`config.mk`:
```
export PLATFORM = asap7
export DESIGN_NAME = machine_timer
export DESIGN_NICKNAME = d
export VERILOG_FILES = /design/src/rtl/machine_timer_pkg.sv /design/src/rtl/machine_timer_counter.sv /design/src/rtl/machine_timer.sv
export SDC_FILE = /design/constraint.sdc
export NUM_CORES = 1
export LEC_CHECK = 0
export BUFFER_PORTS_ARGS = -buffer_cell BUFx3_ASAP7_75t_R
export CAP_MARGIN = 20
export CORE_MARGIN = 2
export CORE_UTILIZATION = 55
export CORNER = BC
export CTS_CLUSTER_SIZE = 24
export DETAILED_ROUTE_END_ITERATION = 10
export PLACE_DENSITY = 0.76
export SETUP_SLACK_MARGIN = 5.0
export SLEW_MARGIN = 20
export SYNTH_ARGS = -nofsm -noshare
export SYNTH_HDL_FRONTEND = slang
export SYNTH_SLANG_ARGS = --single-unit
```
`constraint.sdc`:
```
# times in ps, capacitances in fF
create_clock -name clk -period 280 [get_ports clk]
set_input_delay 56 -clock clk [delete_from_list [all_inputs] [get_ports clk]]
set_output_delay 56 -clock clk [all_outputs]
set_load 1 [all_outputs]
```
`src/rtl/machine_timer_pkg.sv`:
```
// Shared definitions for the machine timer peripheral: register offsets,
// CTRL bit positions, bus handshake states and a CTRL read-back helper.
package machine_timer_pkg;

   localparam logic [2:0] OFF_MTIME_LO    = 3'd0;
   localparam logic [2:0] OFF_MTIME_HI    = 3'd1;
   localparam logic [2:0] OFF_MTIMECMP_LO = 3'd2;
   localparam logic [2:0] OFF_MTIMECMP_HI = 3'd3;
   localparam logic [2:0] OFF_CTRL        = 3'd4;
   localparam logic [2:0] OFF_PRESCALE    = 3'd5;

   localparam logic [4:0] CTRL_ENABLE_BIT = 5'd0;
   localparam logic [4:0] CTRL_IRQ_EN_BIT = 5'd1;

   localparam logic [63:0] MTIMECMP_RESET = 64'hFFFF_FFFF_FFFF_FFFF;

   typedef enum logic [1:0] {
      ST_IDLE  = 2'd0,
      ST_ACK   = 2'd1,
      ST_DRAIN = 2'd2
   } bus_state_e;

   function automatic logic [31:0] ctrl_word(input logic enable, input logic irq_en);
      logic [31:0] word;
      word                  = 32'd0;
      word[CTRL_ENABLE_BIT] = enable;
      word[CTRL_IRQ_EN_BIT] = irq_en;
      return word;
   endfunction

endpackage

```
`src/rtl/machine_timer_counter.sv`:
```
// 64-bit mtime counter advanced by a programmable prescaler; bus loads of
// either half win over a tick arriving in the same cycle.
module timer_counter
   import machine_timer_pkg::*;
(
   input  logic        clk_i,
   input  logic        rst_ni,
   input  logic        enable_i,
   input  logic [15:0] prescale_i,
   input  logic        prescale_clr_i,
   input  logic        load_lo_i,
   input  logic        load_hi_i,
   input  logic [31:0] load_data_i,
   output logic [63:0] mtime_o
);

   logic [15:0] count_q, count_d;
   logic [63:0] mtime_q, mtime_d;
   logic        tick_s;

   // Prescaler and mtime next-state
   always_comb begin
      tick_s  = 1'b0;
      count_d = count_q;
      mtime_d = mtime_q;
      if (!enable_i) begin
         count_d = 16'd0;
      end else if (prescale_clr_i) begin
         count_d = 16'd0;
      end else if (count_q == prescale_i) begin
         tick_s  = 1'b1;
         count_d = 16'd0;
      end else begin
         count_d = count_q + 16'd1;
      end
      if (load_lo_i) begin
         mtime_d[31:0] = load_data_i;
      end else if (load_hi_i) begin
         mtime_d[63:32] = load_data_i;
      end else if (tick_s) begin
         mtime_d = mtime_q + 64'd1;
      end else begin
         mtime_d = mtime_q;
      end
   end

   // Counter state registers
   always_ff @(posedge clk_i or negedge rst_ni) begin
      if (!rst_ni) begin
         count_q <= 16'd0;
         mtime_q <= 64'd0;
      end else begin
         count_q <= count_d;
         mtime_q <= mtime_d;
      end
   end

   assign mtime_o = mtime_q;

endmodule

```
`src/rtl/machine_timer.sv`:
```
// Memory-mapped machine timer: request/response bus handshake, mtime/mtimecmp
// registers with coherent 64-bit read via a high-half snapshot, level irq.
module machine_timer
   import machine_timer_pkg::*;
#(
   parameter logic [15:0] RESET_PRESCALE = 16'd0,
   parameter int          ADDR_LSB       = 2
) (
   input  logic        clk,
   input  logic        reset,
   input  logic        read,
   input  logic        write,
   input  logic [31:0] address,
   input  logic [31:0] write_data,
   output logic [31:0] read_data,
   output logic        response,
   output logic        irq
);

   bus_state_e  state_q, state_d;
   logic [63:0] mtimecmp_q, mtimecmp_d;
   logic [31:0] snapshot_q, snapshot_d;
   logic [31:0] read_data_q, read_data_d;
   logic [15:0] prescale_q, prescale_d;
   logic        ctrl_en_q, ctrl_en_d;
   logic        ctrl_irq_en_q, ctrl_irq_en_d;
   logic        response_q, irq_q;

   logic [2:0]  offset_s;
   logic [63:0] mtime_s;
   logic        wr_s, rd_s, load_lo_s, load_hi_s, prescale_clr_s;
   logic        unused_addr_s;

   assign offset_s      = address[ADDR_LSB+2:ADDR_LSB];
   assign unused_addr_s = ^address;
   // A simultaneous read+write is serviced as a write only.
   assign wr_s = (state_q == ST_IDLE) && write;
   assign rd_s = (state_q == ST_IDLE) && read && !write;

   // Handshake next-state
   always_comb begin
      state_d = state_q;
      case (state_q)
         ST_IDLE:  if (read || write) state_d = ST_ACK; else state_d = ST_IDLE;
         ST_ACK:   state_d = ST_DRAIN;
         ST_DRAIN: if (!read && !write) state_d = ST_IDLE; else state_d = ST_DRAIN;
         default:  state_d = ST_IDLE;
      endcase
   end

   // Register write decode and read mux
   always_comb begin
      mtimecmp_d     = mtimecmp_q;
      snapshot_d     = snapshot_q;
      read_data_d    = read_data_q;
      prescale_d     = prescale_q;
      ctrl_en_d      = ctrl_en_q;
      ctrl_irq_en_d  = ctrl_irq_en_q;
      load_lo_s      = 1'b0;
      load_hi_s      = 1'b0;
      prescale_clr_s = 1'b0;
      if (wr_s) begin
         case (offset_s)
            OFF_MTIME_LO:    load_lo_s = 1'b1;
            OFF_MTIME_HI:    load_hi_s = 1'b1;
            OFF_MTIMECMP_LO: mtimecmp_d[31:0] = write_data;
            OFF_MTIMECMP_HI: mtimecmp_d[63:32] = write_data;
            OFF_CTRL: begin
               ctrl_en_d     = write_data[CTRL_ENABLE_BIT];
               ctrl_irq_en_d = write_data[CTRL_IRQ_EN_BIT];
            end
            OFF_PRESCALE: begin
               prescale_d     = write_data[15:0];
               prescale_clr_s = 1'b1;
            end
            default:         load_lo_s = 1'b0;
         endcase
      end else if (rd_s) begin
         case (offset_s)
            OFF_MTIME_LO: begin
               read_data_d = mtime_s[31:0];
               snapshot_d  = mtime_s[63:32];
            end
            OFF_MTIME_HI:    read_data_d = snapshot_q;
            OFF_MTIMECMP_LO: read_data_d = mtimecmp_q[31:0];
            OFF_MTIMECMP_HI: read_data_d = mtimecmp_q[63:32];
            OFF_CTRL:        read_data_d = ctrl_word(ctrl_en_q, ctrl_irq_en_q);
            OFF_PRESCALE:    read_data_d = {16'd0, prescale_q};
            default:         read_data_d = 32'd0;
         endcase
      end else begin
         read_data_d = read_data_q;
      end
   end

   timer_counter u_counter (
      .clk_i          (clk),
      .rst_ni         (reset),
      .enable_i       (ctrl_en_q),
      .prescale_i     (prescale_q),
      .prescale_clr_i (prescale_clr_s),
      .load_lo_i      (load_lo_s),
      .load_hi_i      (load_hi_s),
      .load_data_i    (write_data),
      .mtime_o        (mtime_s)
   );

   // Bus, configuration and interrupt registers
   always_ff @(posedge clk or negedge reset) begin
      if (!reset) begin
         state_q       <= ST_IDLE;
         mtimecmp_q    <= MTIMECMP_RESET;
         snapshot_q    <= 32'd0;
         read_data_q   <= 32'd0;
         prescale_q    <= RESET_PRESCALE;
         ctrl_en_q     <= 1'b0;
         ctrl_irq_en_q <= 1'b0;
         response_q    <= 1'b0;
         irq_q         <= 1'b0;
      end else begin
         state_q       <= state_d;
         mtimecmp_q    <= mtimecmp_d;
         snapshot_q    <= snapshot_d;
         read_data_q   <= read_data_d;
         prescale_q    <= prescale_d;
         ctrl_en_q     <= ctrl_en_d;
         ctrl_irq_en_q <= ctrl_irq_en_d;
         response_q    <= wr_s || rd_s;
         irq_q         <= ctrl_irq_en_q && (mtime_s >= mtimecmp_q);
      end
   end

   assign read_data = read_data_q;
   assign response  = response_q;
   assign irq       = irq_q;

endmodule

```
==> summary.md <==
| Metric | Value |
|---|---|
| Skew-Pair Late Insertion Delay | around 76 ps |
| Failing checks | negative setup slack |
| Achievable Freq | about 3400 MHz |
| Worst Path Required | around 340 ps |
| Largest net degree at the start of global routing | 50 |
| Hpwl dp | between 3000 and 4000 µm |
| Buffers & Inverters on Critical Path | 1 |
| Area occupied by registers | around 87 µm² |
| Area delta synth->final | 18.95% |
| Post-synthesis sequential area ratio | 0.4237 |
| Count leader, synth | DFFASRHQNx1 |
| Die area | between 500 and 600 µm² |
| All-Layer GR Usage | 0.1164 |
| Horiz. Die Dim | 23.30 µm |
| Startpoint Class | flop |
| Final Hold Violating Endpoints | 0 |
| Main area contributors after synthesis | DFFASRHQNx1 42%, AO21x1 6.9%, OA21x2 4.2% |
| H-tree Lvls | 1 |
| Final Skew | ~5.7 ps |
| Crit path max fanout | 9 |
| Yosys cell types | 44 |
| Hold_ws | 7.315 ps |
| Family with the most delay on the worst path | simple AND/OR/NAND/NOR gates |
| Root buf cell | BUFx4 |
| Top FF cell, synth | DFFASRHQNx1 |
| Vias in the first global route | 14320 |
| # nets final | 1925 |
| Post-Syn Area | 204.9 µm² |
| Clock Path Buffers | 3 |
| IO buf count | 72 |
| PwrDens | 26580 mW/mm² |
| Reg2reg setup slack | -12 ps |
| Row Count | 70 |
| Worst IR drop on VDD | 6.769 mV |
| CP max stage cell | DFFASRHQNx1 |
| GRT Residual Overflow | 0 |
| Global-route wire length before repair | slightly above 8000 µm |
| Starting Density | 0.5640 |
| Drt drc | 0 |
| CP Data Arrival Time | around 350 ps |
| CTS Buf Count | 27 |
| Status | complete, but fails checks |
| Die Span Y | 23.30 µm |
| CP Cell Sequence | XOR2x2 > OR4x1 > OR5x1 > OR5x2 > BUFx4f > OR4x1 > XNOR2x2 > AO21x1 |
| Share of post-route cells with drive strength above 1 | 0.3518 |
| DP Cell Count | 1905 |
| Commonest cells post-synth | 229 x DFFASRHQNx1, 161 x AO21x1, 121 x INVx1 |
| Drt total wl | 5359 µm |
| Post-detailed-route count of antenna-violating nets | 0 |
| Pre-CTS setup slack | -10.74 ps |
| Max Cap Viol | 0 |
| Post-Synthesis Cells | 1432 |
| DRT iter0 DRCs | 461 |
| Final period util | 1.043 |
| Top-area cell type share of the netlist area | 0.4237 |
| CP endpoint kind | flop |
| Setup violators final | 41 |
| Most used cell, CP | OR4x1 |
| Hold Path Class | input port to asynchronous set/reset pin |
| Slew headroom | 0.5720 |
| Multi-input gate area | 105.3 µm² |
| FFs w/ async S/R, synth | 1.000 |
| Drt first pass iters | 4 |
| Worst Slack Setup Final | -12.15 ps |
| Fillers | 1930 |
| Max Transition Viols Final | 0 |
| Area leader, netlist | DFFASRHQNx1 |
| Synthesized flop and latch total | 229 |
| Num Clock Sinks | 229 |
| Post-layout util | 0.6708 |
| Placer Congestion | slightly above 0.6 |
| Fin cells | 2016 |
| Leak pwr | 137.8 nW |
| Setup TNS | -219.3 ps |
| CTS tree | done |
| CP peak stage delay | 54 ps |
| Worst-path clk slew | 13 ps |
| Critical path type | flop to flop |
| DR WL/cell | about 2.7 µm |
| Slew @ Worst Pin | 136.9 ps |
| Antenna Cells | 0 |
| Final min period | 292.1 ps |
| Synth warn | 1 |
| Drt via density | roughly 8.1 |
| Core footprint | 363.3 µm² |
| Post-Syn Area per Cell | 0.1431 µm² |
| RSZ-0062 raised after global routing | true |
| IO Pins | 102 |
| Via count | 16260 |
## worst paths after layout
kind | startpoint | endpoint | cells past startpoint
min | reset | mtimecmp_q[53]$_DFFE_PN1P_ | 3
max | prescale_q[4]$_DFFE_PN0P_ | u_counter.mtime_o[14]$_DFFE_PN0P_ | 8
max reg2reg | prescale_q[4]$_DFFE_PN0P_ | u_counter.mtime_o[14]$_DFFE_PN0P_ | 8
max in group asynchronous | reset | mtimecmp_q[36]$_DFFE_PN1P_ | 4
min reg2reg | read_data[21]$_DFFE_PN0P_ | read_data[21]$_DFFE_PN0P_ | 1
min in group clk | write_data[27] | mtimecmp_q[27]$_DFFE_PN1P_ | 3
## metal layers
layer | track usage | vias up | routed length, µm
M3 | 0.2269 | 1495 | 2519
M4 | 0.03174 | 146 | 920
M2 | 0.2888 | 8922 | 1770
M1 | - | 5694 | -
M7 | 0 | - | 0
M5 | 0.02198 | 2 | 147
M6 | 0 | 0 | 1
## per-stage QoR
stage	area, µm²	total power [mW]
after floorplan	215.3	4.655
after global placement	230.7	5.286
after detailed placement	230.7	5.333
after CTS	242.5	6.431
after global routing	243.7	6.656
final	243.7	6.479
## worst min-delay path, cell delays in order
cell and delay [ps]:
BUFx2 10, BUFx2 11, BUFx5 21
## layout make-up
cell class,instances,share of cell area
Clock buffer,44,0.02847
Inverter,122,0.02195
Multi-Input combinational cell,977,0.4321
Timing Repair Buffer,271,0.1022
Tap cell,140,0.01675
Clock inverter,4,0.001256
Tie cell,229,0.04110
Sequential cell,229,0.3562
## report_power, final
group          internal [mW]  switching [mW]
combinational           1.70            1.18
clock                  0.635           0.459
sequential              1.92           0.589
## placed cells by master (no fill, tap or decap), drive strengths merged, types with 34 or more instances in the layout
master       n
OA21        85
XNOR2       51
AND3        55
NAND2       67
OR3         65
NOR2        97
OAI21       34
AOI21       45
DFFASRHQN  229
BUF        315
OA211       35
TIEHI      229
AO21       161
OR4         42
INV        126
## timing repair
item,in CTS,in global routing
hold endpoints to repair,117,1
cloned,4,0
pin swaps,29,21
resized for setup,13,14
hold buffers,35,2
setup buffers,15,8
endpoints found under the setup margin,38,65
## state kept, by name, indices dropped and copies added, names as in the netlist
name,count
ctrl_en_q,1
irq,1
snapshot_q,32
read_data,32
u_counter.count_q,16
u_counter.mtime_o,64
ctrl_irq_en_q,1
state_q,2
mtimecmp_q,64
prescale_q,16
## cell families after synthesis
logic type / count (synthesis) / share of synthesized area
flip-flops: 229 / 0.4237
AO/OA/AOI/OAI: 466 / 0.2555
buffers and inverters: 225 / 0.06375
adder cells (fa/ha/maj): 10 / 0.006404
other: 1 / 0.0002135
XOR/XNOR: 76 / 0.05948
AND/OR/NAND/NOR: 425 / 0.1910
(Power assumes the default switching activity.)
